==> src/rtl/mem_access_ctrl.sv <==
// mem_access_ctrl: sequences every access to the unified RAM and arbitrates
// between the instruction-fetch requester (IF, read only) and the data
// requester (D, load/store).
//
// State table:
//   state | meaning
//   IDLE  | sample requests, latch address/data of the winner
//   ADDR  | ram_addr valid, one-cycle ram_we or ram_re strobe
//   RWAIT | wait RAM_LAT cycles for read data, capture on the last one
//   DONE  | one-cycle ack to the granted requester
//
// Ports:
//   clock, clear              clock and asynchronous active-high reset
//   if_req/if_addr/if_ack     fetch request interface
//   d_req/d_we/d_addr/d_wdata/d_ack  data request interface
//   rdata                     read data, valid with the ack, held between reads
//   ram_addr/ram_wdata/ram_we/ram_re/ram_rdata  RAM interface
//   busy                      high outside IDLE
//   grant                     owner of the current/last access (0 = IF, 1 = D)
module mem_access_ctrl #(
   parameter int ADDR_W  = 9,
   parameter int DATA_W  = 32,
   parameter int RAM_LAT = 1
) (
   input  logic              clock,
   input  logic              clear,
   input  logic              if_req,
   input  logic [ADDR_W-1:0] if_addr,
   output logic              if_ack,
   input  logic              d_req,
   input  logic              d_we,
   input  logic [ADDR_W-1:0] d_addr,
   input  logic [DATA_W-1:0] d_wdata,
   output logic              d_ack,
   output logic [DATA_W-1:0] rdata,
   output logic [ADDR_W-1:0] ram_addr,
   output logic [DATA_W-1:0] ram_wdata,
   output logic              ram_we,
   output logic              ram_re,
   input  logic [DATA_W-1:0] ram_rdata,
   output logic              busy,
   output logic              grant
);

   localparam int CNT_W = (RAM_LAT < 2) ? 1 : $clog2(RAM_LAT + 1);

   typedef enum logic [1:0] {IDLE, ADDR, RWAIT, DONE} state_t;

   state_t            state_q, state_d;
   logic [ADDR_W-1:0] addr_q, addr_d;
   logic [DATA_W-1:0] wdata_q, wdata_d;
   logic [DATA_W-1:0] rdata_q, rdata_d;
   logic [CNT_W-1:0]  cnt_q, cnt_d;
   logic              wr_q, wr_d;
   logic              grant_q, grant_d;
   logic              last_grant_q, last_grant_d;
   logic              take_d;

   always_ff @(posedge clock or posedge clear) begin
      if (clear) begin
         state_q      <= IDLE;
         addr_q       <= '0;
         wdata_q      <= '0;
         rdata_q      <= '0;
         cnt_q        <= '0;
         wr_q         <= 1'b0;
         grant_q      <= 1'b0;
         // last owner starts as D so IF wins the first contention
         last_grant_q <= 1'b1;
      end else begin
         state_q      <= state_d;
         addr_q       <= addr_d;
         wdata_q      <= wdata_d;
         rdata_q      <= rdata_d;
         cnt_q        <= cnt_d;
         wr_q         <= wr_d;
         grant_q      <= grant_d;
         last_grant_q <= last_grant_d;
      end
   end

   always_comb begin
      state_d      = state_q;
      addr_d       = addr_q;
      wdata_d      = wdata_q;
      rdata_d      = rdata_q;
      cnt_d        = cnt_q;
      wr_d         = wr_q;
      grant_d      = grant_q;
      last_grant_d = last_grant_q;
      take_d       = 1'b0;
      unique case (state_q)
         IDLE: begin
            if (if_req || d_req) begin
               // on contention, D wins only if IF owned the previous access
               take_d       = d_req && (!if_req || !last_grant_q);
               grant_d      = take_d;
               last_grant_d = take_d;
               state_d      = ADDR;
               if (take_d) begin
                  addr_d = d_addr;
                  wr_d   = d_we;
                  if (d_we) wdata_d = d_wdata;
               end else begin
                  addr_d = if_addr;
                  wr_d   = 1'b0;
               end
            end
         end
         ADDR: begin
            if (wr_q) begin
               state_d = DONE;
            end else begin
               cnt_d   = CNT_W'(RAM_LAT);
               state_d = RWAIT;
            end
         end
         RWAIT: begin
            if (cnt_q == CNT_W'(1)) begin
               rdata_d = ram_rdata;
               state_d = DONE;
            end else begin
               cnt_d = cnt_q - CNT_W'(1);
            end
         end
         DONE: state_d = IDLE;
         default: state_d = IDLE;
      endcase
   end

   assign ram_addr  = addr_q;
   assign ram_wdata = wdata_q;
   assign ram_we    = (state_q == ADDR) &&  wr_q;
   assign ram_re    = (state_q == ADDR) && !wr_q;
   assign if_ack    = (state_q == DONE) && !grant_q;
   assign d_ack     = (state_q == DONE) &&  grant_q;
   assign rdata     = rdata_q;
   assign busy      = (state_q != IDLE);
   assign grant     = grant_q;

endmodule
==> config.mk <==
export PLATFORM = ihp-sg13g2
export DESIGN_NAME = mem_access_ctrl
export DESIGN_NICKNAME = d
export VERILOG_FILES = /design/src/rtl/mem_access_ctrl.sv
export SDC_FILE = /design/constraint.sdc
export NUM_CORES = 1
export LEC_CHECK = 0
export BUFFER_PORTS_ARGS = -buffer_cell sg13g2_buf_2
export CORE_MARGIN = 17
export CORE_UTILIZATION = 40
export CTS_BUF_LIST = sg13g2_buf_16
export CTS_CLUSTER_SIZE = 7
export DETAILED_ROUTE_END_ITERATION = 6
export PLACE_DENSITY = 0.69
export SLEW_MARGIN = 20
export SYNTH_ARGS = -nofsm -noshare
export SYNTH_HDL_FRONTEND = slang
export SYNTH_SLANG_ARGS = --single-unit
==> constraint.sdc <==
create_clock -name clock -period 5.68 [get_ports clock]
set_clock_uncertainty 0.05 [all_clocks]
set_input_delay 1.136 -clock clock [delete_from_list [all_inputs] [get_ports clock]]
set_output_delay 1.136 -clock clock [all_outputs]
set_load 0.005 [all_outputs]
After elaboration in Yosys (flattened, before gate mapping)
Cells that the tools add are included.
- flip-flop bits (word level): 79
- bits of input ports: 87
- logic and storage cells: 43
- output and inout bits: 79
- equal/unequal tests: 6
- muxes and demuxes: 9
- reduce and logical (&&, ||, !) cells: 19
- $add $sub $neg: 1
- operators by type and width (operator ; number):
    $mux 9 ; 1
    $pmux 2 s4 ; 1
    $reduce_and 2->1 ; 4
    $ne 2x2->1 const B ; 3
    $logic_and 1x1->1 ; 5
    $eq 2x2->1 const B ; 2
    $logic_not 1->1 ; 4
    $mux 1 ; 4
    $mux 2 ; 2
    $reduce_and 4->1 ; 1
    $reduce_bool 2->1 ; 2
    $eq 2x1->1 const B ; 1
    $logic_not 2->1 ; 1
    $logic_or 1x1->1 ; 2
    $pmux 1 s2 ; 1
    $sub 1x1->1 const B ; 1

Depth between registers and ports, before layout
Gate-level depths: netlist of the first run.
- depth after elaboration: 4
- gate-level depth with buffers: 5
- gate-level depth less buffers: 4

Least setup slack after synthesis of the first run
No wires, ideal clock.
- path kind: input to register
- from: input if_req
- to: register wdata_q[10], in the netlist ram_wdata[10]
- arrival time: 1678 ps
- data required time: 5508 ps
- path buffers: 2
- path slack: 3830 ps
- stages on the path: 5
- library setup time: 122 ps
- path through: nand2b_1 > and4_1 > buf_4 > buf_8 > mux2_1
- word-level cells in the longest chain between the ends: 4
- RTL lines (what ; line ; text):
    from (decl) ; 27 ; input logic if_req,
    $logic_not 1->1 ; 96 ; take_d = d_req && (!if_req || !last_grant_q);
    $logic_or 1x1->1 ; 96 ;
    $logic_and 1x1->1 ; 96 ;
    $reduce_and 4->1 (no line) (*) ; n/a ;
    to (signal assigned) ; 73 ; wdata_q <= wdata_d;
    to (decl) ; 51 ; logic [DATA_W-1:0] wdata_q, wdata_d;
Every way passes the cells marked *; elsewhere a longest branch is shown, timed or not.
A chain may end at the register's enable or synchronous reset.

Final worst setup path of the first run
- from: input if_req
- to: register wdata_q[12], in the netlist ram_wdata[12]
The elaborated chain is that of the path after synthesis.

==> results by group, run 1 <==
Final layout
  • Layout cell share with drive strength beyond 1: 43.9%
  • Ant. Diodes: 0
  • Most frequent cells in the layout: 165 x buf_2, 79 x dfrbpq_1, 64 x mux2_1, 28 x buf_1, 18 x nand4_1
  • # fillers: 697
  • Area of the multi-input gates: 1770 µm²
  • Most common cell after layout, fill and taps aside: buf_2
  • Layout Nets: 507
  • Sequential cell area: 3870 µm²
  • Synthesis-to-finish area growth: 39.4%
  • Finished Layout Cells: 419

Die
  • Die H: 155 µm
  • Tapcell Cnt: 0
  • Starting density of the core: 41.5%
  • Die area: 23,900 µm²
  • # rows: 31
  • Core Area: 14,100 µm²
  • Boundary Pins: 166
  • Die Width: 155 µm

Synth
  • Cells after Synth: 222
  • Synth unique cells: 21
  • Avg Cell Area, Syn: 26.3 µm²
  • Synth Net Count: 309
  • Post-synthesis cell area: 5830 µm²
  • Synth Register Bits: 79
  • Sequential share of the synthesized area: 66.4%
  • Syn. warnings: 1

Pwr
  • Peak VDD IR: 4080 µV
  • Pwr per Cell Area: 295 nW/µm²
  • Static leakage: 0.444 µW
  • Total power: 2400 µW

Placed design
  • Placed Cells: 401
  • Port buffer count: 165
  • Gpl congestion: 0.550
  • Detail Placement HPWL: 10,700 µm

Drt
  • WL Metal2: 7130 µm
  • Avg WL per Cell: 31.0 µm
  • Drt via density: 5.69
  • Routed Antenna Nets: 0
  • # DRC: 0
  • Metal3 wire len: 5680 µm
  • DRT iter0 DRCs: 114
  • Metal4 wire len: 175 µm
  • Pre-antenna DRT Iters: 4
  • Routed wire length: 13,000 µm
  • Via Count: 2,383

Clock network
  • CTS tree: built
  • Post_cts resized: 0
  • Root Buffer: buf_16
  • Longest Clk Path Bufs: 2
  • Clk pin slew, worst setup/hold paths: 0.02 ns
  • CTS Sinks: 79
  • Post-CTS setup buffer count: 0
  • CTS Buf Count: 17
  • Hold buffers post-CTS: 0
  • Clock latency on the worst-skew pair: 0.21 ns
  • Htree depth: 4

Setup path
  • Reg2reg path depth: 5
  • Worst R2R Setup Slack: 4.18 ns
  • Crit path DAT: 2.29 ns
  • Reg-to-Reg Start: state_q[1]
  • CP Data Required Time: 5.73 ns
  • Worst R2R End: ram_wdata[12]
  • CP Capture Type: flop
  • CP startpoint kind: primary input
  • CP max FO: 8
  • Worst Setup Path Type: in2reg

Timing
  • Final period utilization: 39.4%
  • Slew Viols, Final: 0
  • Final hold violation count: 0
  • Final Critical Period: 2.24 ns
  • Highest Clock Rate: 446 MHz
  • Final setup fails: 0
  • Slew of the pin with the lowest slew margin: 0.246 ns
  • Max-fanout violation count: 1
  • RSZ-0062 raised after global routing: no
  • Setup TNS: 0 ns
  • Worst slew margin: 90.2%

Global route
  • First-pass GRT wire length: 19,500 µm
  • Vias in the first global route: 2,705
  • GRT Total Usage: 7.41%
  • Initial antenna violation count: 0
  • Total gr overflow: 0
  • Largest net degree at the start of global routing: 17

Run
  • Maximum capacitance violations: 0

Worst hold path
  • Hold Path Origin: ram_wdata[3]
  • Hold-critical path depth: 1
  • Hold path endpoint: ram_wdata[3]
  • Worst min path class: reg2reg

Status
  • Status: complete, but fails checks
  • Failing checks: fanout limit
worst max-delay path by stage:
stage / start / endpoint / depth (start not counted)
final: if_req / ram_wdata[12] / 6
after global routing: if_req / ram_wdata[8] / 6
after CTS: if_req / ram_wdata[12] / 6
after detailed placement: if_req / ram_wdata[19] / 6
after global placement: if_req / ram_wdata[15] / 6
after floorplan: clear / cnt_q / 1
layout make-up:
class / instances / share of cell area [%]
multi-input combinational: 127 / 21.8
timing repair buffer: 193 / 20.9
clock buffer: 17 / 9.49
inverter: 2 / 0.134
clock inverter: 1 / 0.0670
sequential: 79 / 47.6
cell usage after synthesis (all sizes together):
library cell | count | share of area, %
and3 | 1 | 0.22
mux2 | 64 | 20
and2 | 1 | 0.16
and4 | 1 | 0.25
nor3 | 2 | 0.31
or2 | 2 | 0.31
nand4 | 18 | 3.4
nand3 | 11 | 1.7
nor2 | 3 | 0.44
nor2b | 4 | 0.62
or3 | 1 | 0.22
dfrbpq | 79 | 66
buf | 14 | 3.1
o21ai | 12 | 1.9
inv | 2 | 0.19
nand2 | 5 | 0.68
nand2b | 2 | 0.31
registers in the layout, summed over array words and instances (netlist names):
register	count
rdata	32
ram_wdata	32
wr_q	1
last_grant_q	1
grant	1
cnt_q	1
ram_addr	9
state_q	2
cell families after synthesis:
logic type	count (synthesis)	share of synthesized area, %
compound gates	12	1.87
simple gates	51	8.59
mux	64	19.9
flops	79	66.4
buf+inv	16	3.27
power breakdown:
group          internal, µW  switching, µW
clock                   431            174
sequential             1130           95.0
combinational           344            221
per-stage QoR:
stage               setup WS, ns  util, %  area, µm²  hold WS [ns]
global route                3.33     57.8       8130         0.276
global placement            3.24     52.3       7350         0.252
floorplan                   2.91        -       5830         0.231
detailed placement          3.19     52.3       7350         0.259
finish                      3.44     57.8       8130         0.264
CTS                         3.42     57.8       8130         0.267
worst max-delay path: stages:
cell and delay (ns):
buf_2 0.10, nand2b_1 0.12, and4_1 0.26, buf_1 0.22
buf_1 0.24, mux2_1 0.20
routing by layer:
layer	global-route usage, %	vias to the layer above	share of wire, %
Metal5	0	-	0
Metal4	0	0	1.3
Metal3	11.7	37	44
Metal2	18.8	1085	55
Metal1	-	1261	-
(Power assumes the default switching activity.)
==> run 2, diff against run 1 <==
- ABC_AREA: not set -> 1
- PLACE_DENSITY: 0.69 -> 0.72
- clock period: 5.68 -> 2 ns (I/O delays scaled with it)
==> run 2 against run 1 <==
- the flow still finishes with violations (fanout limit)
- sequential share of layout area decreased by 1.9 points
- synthesized cell count up 34%
- critical path depth did not move
- die area up 2.8%
- count of clock-buffer cells in the layout did not move
- non-clock buffer count increased by 19
- clock power increased to 2.8 times the previous value
- critical path type is now reg2reg
- largest cell class unchanged
==> results by group, run 2 <==
Status
  • Status: complete, but fails checks
  • Failing checks: fanout limit

Timing
  • Final Critical Period: 1.39 ns
  • Final hold violation count: 0 (unchanged)
  • Max-fanout violation count: 1 (unchanged)
  • Setup TNS: 0 ns (unchanged)
  • Hold Slack: 0.235 ns (-0.0289 ns)
  • Final setup fails: 0 (unchanged)
  • Final period utilization: 69.4%
  • Worst slew margin: 88.1% (-2.1 points)
  • RSZ-0062 raised after global routing: no
  • Highest Clock Rate: 720 MHz
  • Slew of the pin with the lowest slew margin: 0.297 ns (+0.0515 ns)
  • Slew Viols, Final: 0 (unchanged)

Synth
  • Primary FF master, synth: dfrbpq_1
  • Synth Register Bits: 79 (unchanged)
  • Synth top cells by count: 79 x dfrbpq_1, 79 x nand2_1, 32 x mux2_1, 32 x nand4_1, 29 x nand3_1
  • Post-synthesis cell area: 6040 µm² (+3.6%)
  • Synth top area cells: dfrbpq_1 64%, mux2_1 9.6%, nand2_1 9.5%
  • Syn. warnings: 1 (unchanged)
  • Synth top area share: 64.1% (-2.3 points)
  • Cells after Synth: 298 (+34%)
  • Area leader, netlist: dfrbpq_1
  • Synth unique cells: 19 (-9.5%)
  • Synth Net Count: 385 (+25%)
  • Avg Cell Area, Syn: 20.3 µm² (-23%)
  • Sequential share of the synthesized area: 64.1% (-2.3 points)

Global route
  • Initial antenna violation count: 0 (unchanged)
  • First-pass GRT wire length: 21,200 µm (+8.7%)
  • Vias in the first global route: 2,997 (+11%)
  • Largest net degree at the start of global routing: 17 (unchanged)
  • Total gr overflow: 0 (unchanged)
  • GRT Total Usage: 7.85% (+0.43 points)

Placed design
  • Gpl congestion: 0.585 (+6.4%)
  • Detail Placement HPWL: 11,800 µm (+10%)
  • Port buffer count: 165 (unchanged)
  • Placed Cells: 489 (+22%)

Drt
  • Metal3 wire len: 5480 µm (-3.5%)
  • Pre-antenna DRT Iters: 4 (unchanged)
  • Via Count: 2,818 (+18%)
  • Routed wire length: 14,300 µm (+10%)
  • Routed Antenna Nets: 0 (unchanged)
  • DRT iter0 DRCs: 152 (+33%)
  • Avg WL per Cell: 28.2 µm (-9.0%)
  • Metal4 wire len: 127 µm (-27%)
  • # DRC: 0 (unchanged)
  • Drt via density: 5.56 (-2.3%)
  • WL Metal2: 8690 µm (+22%)

Clock network
  • CTS Sinks: 79 (unchanged)
  • Clock latency on the worst-skew pair: 0.21 ns (about the same)
  • Post_cts resized: 0 (unchanged)
  • Clk pin slew, worst setup/hold paths: 0.02 ns (about the same)
  • Hold buffers post-CTS: 0 (unchanged)
  • Root Buffer: buf_16
  • CTS tree: built
  • CTS Buf Count: 17 (unchanged)
  • Longest Clk Path Bufs: 2 (unchanged)
  • Post-CTS setup buffer count: 0 (unchanged)
  • Htree depth: 4 (unchanged)

Final layout
  • Most frequent cells in the layout: 168 x buf_2, 79 x nand2_1, 79 x dfrbpq_1, 44 x buf_1
  • Synthesis-to-finish area growth: 40.3%
  • Layout cell share with drive strength beyond 1: 37.9% (-6.0 points)
  • Area of the multi-input gates: 1920 µm² (+8.5%)
  • Most common cell after layout, fill and taps aside: buf_2
  • # fillers: 790 (+13%)
  • Sequential cell area: 3870 µm² (unchanged)
  • Ant. Diodes: 0 (unchanged)
  • Layout Nets: 595 (+17%)
  • Finished Layout Cells: 507 (+21%)

Setup path
  • Crit path DAT: 1.43 ns (-0.86 ns)
  • Worst Setup Path Type: reg2reg
  • CP startpoint kind: flop
  • CP max FO: 8 (unchanged)
  • CP Capture Type: flop
  • CP Data Required Time: 2.04 ns (-3.69 ns)

Pwr
  • Total power: 6770 µW (+180%)
  • Static leakage: 0.460 µW (+3.7%)
  • Pwr per Cell Area: 799 nW/µm² (+170%)
  • Peak VDD IR: 7860 µV (+93%)

Die
  • Die Width: 157 µm (+1.4%)
  • Starting density of the core: 40.8% (-0.67 points)
  • Core Area: 14,800 µm² (+5.3%)
  • Die H: 157 µm (+1.4%)
  • Boundary Pins: 166 (unchanged)
  • Die area: 24,600 µm² (+2.8%)
  • Tapcell Cnt: 0 (unchanged)
  • # rows: 32 (+3.2%)

Worst hold path
  • Worst min path class: reg2reg

Run
  • Maximum capacitance violations: 0 (unchanged)
run 2: path summary, 6_finish.rpt:
kind                              start            end  slack, ns  cells past startpoint
max                          state_q[0]  ram_wdata[23]       0.61                      6
min                        ram_wdata[1]   ram_wdata[1]       0.23                      2
max reg2reg                  state_q[0]  ram_wdata[23]       0.61                      6
min reg2reg                ram_wdata[1]   ram_wdata[1]       0.23                      2
max in group asynchronous         clear   ram_wdata[8]       1.04                      4
min in group asynchronous         clear      rdata[13]       0.40                      2
run 2: routing by layer:
metal,global-route usage (%),part of all wire [%],up-vias
Metal4,0,0.89,0
Metal3,10.6,38,42
Metal1,-,-,1505
Metal5,0,0,-
Metal2,22.1,61,1271
run 2: cells by family (layout without fill, tap and decap cells):
logic type	Yosys count	after routing	share of synthesized area, %
simple gates	149	149	21.0
mux	32	32	9.61
flops	79	79	64.1
buf+inv	31	240	4.12
compound gates	7	7	1.20
run 2: area by class of cell:
cell class | instances | area share, %
multi-input combinational | 188 | 22.7
timing repair buffer | 212 | 21.8
clock buffer | 17 | 9.10
clock inverter | 1 | 0.0643
sequential | 79 | 45.7
inverter | 10 | 0.707
run 2: stage by stage:
step / cell area [µm²] / setup WS [ns] / utilization, %
CTS: 8470 / 0.614 / 57.2
detailed placement: 7690 / 0.549 / 52.0
finish: 8470 / 0.611 / 57.2
global route: 8470 / 0.476 / 57.2
floorplan: 6040 / 0.655 / -
global placement: 7690 / 0.579 / 52.0
run 2: power by group:
group	total, µW	internal (µW)	switching [µW]
clock network	1720	1220	490
logic	1630	896	737
registers	3420	3180	249
total	6770	5300	1480
run 2: worst max-delay path, stage by stage (launching register included):
cell and delay [ns]:
dfrbpq_1 0.22, nor2_2 0.19, buf_1 0.23, buf_2 0.17, buf_1 0.17, nand4_1 0.16, nand2_1 0.06
==> run 3, diff against run 2 <==
- clock period: 2 -> 1.21 ns (I/O delays scaled with it)
==> run 3 against run 2 <==
- the flow still finishes with violations (fanout limit)
- cell area up 1.7%
- non-clock buffer count increased by 6
- sequential power is 65% higher
- critical path depth down 2
==> results by group, run 3 (synthesis gave the netlist of run 2 again) <==
Clock network
  • Clk pin slew, worst setup/hold paths: 0.02 ns (about the same)
  • Post-CTS setup buffer count: 0 (unchanged)
  • Post_cts resized: 0 (unchanged)
  • CTS Sinks: 79 (unchanged)
  • CTS tree: built
  • CTS Buf Count: 17 (unchanged)
  • Htree depth: 4 (unchanged)
  • Root Buffer: buf_16
  • Longest Clk Path Bufs: 2 (unchanged)
  • Hold buffers post-CTS: 0 (unchanged)
  • Clock latency on the worst-skew pair: 0.21 ns (about the same)

Final layout
  • Most frequent cells in the layout: 168 x buf_2, 79 x dfrbpq_1, 78 x nand2_1, 42 x buf_1
  • # fillers: 785 (-0.63%)
  • Ant. Diodes: 0 (unchanged)
  • Fin util: 58.2% (+0.96 points)
  • Finished Layout Cells: 513 (+1.2%)
  • Layout cell share with drive strength beyond 1: 39.2% (+1.3 points)
  • Layout Nets: 601 (+1.0%)
  • Synthesis-to-finish area growth: 42.6%
  • Finished Cell Area: 8610 µm² (+1.7%)
  • Most common cell after layout, fill and taps aside: buf_2

Placed design
  • Port buffer count: 165 (unchanged)
  • Gpl congestion: 0.569 (-2.7%)
  • Area after DPL: 7830 µm² (+1.8%)
  • DP Worst Slack: -0.131 ns (-0.680 ns)
  • Placed Cells: 495 (+1.2%)
  • Detail Placement HPWL: 11,900 µm (+1.2%)

Die
  • # rows: 32 (unchanged)
  • Die area: 24,600 µm² (unchanged)
  • Core Area: 14,800 µm² (unchanged)
  • Starting density of the core: 40.8% (unchanged)
  • Boundary Pins: 166 (unchanged)
  • Die Width: 157 µm (unchanged)
  • Tapcell Cnt: 0 (unchanged)
  • Die H: 157 µm (unchanged)

Worst hold path
  • Worst min path class: in2reg

Setup path
  • CP startpoint kind: flop
  • Crit path DAT: 0.82 ns (-0.61 ns)
  • CP Capture Type: output port
  • Worst Setup Path Type: reg2out
  • CP Data Required Time: 0.92 ns (-1.12 ns)
  • CP max FO: 5 (-3)

Timing
  • Slew of the pin with the lowest slew margin: 0.233 ns (-0.0648 ns)
  • Slew Viols, Final: 0 (unchanged)
  • Max-fanout violation count: 1 (unchanged)
  • Final hold violation count: 0 (unchanged)
  • RSZ-0062 raised after global routing: no
  • Final setup fails: 0 (unchanged)
  • Highest Clock Rate: 896 MHz
  • Worst setup margin: 0.0936 ns (-0.517 ns)
  • Final Critical Period: 1.12 ns
  • Worst slew margin: 90.7% (+2.6 points)
  • Final period utilization: 92.3%

Pwr
  • Peak VDD IR: 13,500 µV (+72%)
  • Total power: 11,300 µW (+67%)
  • Pwr per Cell Area: 1310 nW/µm² (+64%)
  • Static leakage: 0.455 µW (-1.1%)

Global route
  • Vias in the first global route: 3,078 (+2.7%)
  • Metal2 Usage GRT: 22.8% (+0.69 points)
  • First-pass GRT wire length: 22,100 µm (+4.0%)
  • Total gr overflow: 0 (unchanged)
  • Metal3 Usage GRT: 10.9% (+0.27 points)
  • Initial antenna violation count: 0 (unchanged)
  • GRT busiest layer: Metal2
  • Metal4 usage: 0% (unchanged)
  • GRT Total Usage: 8.08% (+0.23 points)
  • Largest net degree at the start of global routing: 17 (unchanged)

Drt
  • Drt via density: 5.70 (+2.5%)
  • DRT iter0 DRCs: 131 (-14%)
  • Via Count: 2,922 (+3.7%)
  • Avg WL per Cell: 28.5 µm (+1.2%)
  • Routed Antenna Nets: 0 (unchanged)
  • # DRC: 0 (unchanged)
  • Routed wire length: 14,600 µm (+2.4%)
  • Pre-antenna DRT Iters: 4 (unchanged)

Status
  • Status: complete, but fails checks
  • Failing checks: fanout limit

Run
  • Maximum capacitance violations: 0 (unchanged)
## run 3: cell types whose count changed in the layout (fill, tap and decap cells not counted), sizes merged
cell | previous run | this run
buf | 229 | 235
## run 3: layer usage
metal   vias up  wire [µm]
Metal1     1509          -
Metal2     1373       8990
Metal3       40       5500
Metal4        0        152
Metal5        -          0
## run 3: worst max-delay path: stages, from the launching register on
cell and delay, ns:
dfrbpq_1 0.19, buf_1 0.12, nand2_2 0.10, nor2_1 0.10, buf_2 0.11
## run 3: worst paths after layout
kind	start	endpoint	slack [ns]	depth (start not counted)
min	d_wdata[11]	ram_wdata[11]	0.16	3
max	state_q[0]	d_ack	0.09	4
max in group asynchronous	clear	rdata[9]	0.11	7
max reg2reg	state_q[1]	ram_wdata[22]	0.09	5
min in group asynchronous	clear	rdata[23]	0.26	2
min reg2reg	ram_wdata[13]	ram_wdata[13]	0.24	2
## run 3: metrics by stage
stage,hold slack (ns),TNS [ns]
5_1_grt,0.135,0
3_5_place_dp,0.229,-0.554
4_1_cts,0.142,0
2_1_floorplan,0.223,0
3_3_place_gp,0.225,0
6_report,0.161,0
## run 3: report_power, final
group | internal, µW | switching [µW] | total, µW
Sequential | 5240 | 413 | 5660
Combinational | 1530 | 1260 | 2780
Clock | 2030 | 824 | 2850
Total | 8800 | 2490 | 11300
## run 3: area by class of cell
| cell class | count | area, µm² | area share, % |
|---|---|---|---|
| clock buffer | 17 | 771 | 8.95 |
| clock inverter | 1 | 5.44 | 0.0632 |
| inverter | 10 | 59.9 | 0.695 |
| multi-input combinational | 188 | 1930 | 22.4 |
| sequential | 79 | 3870 | 44.9 |
| timing repair buffer | 218 | 1980 | 23.0 |
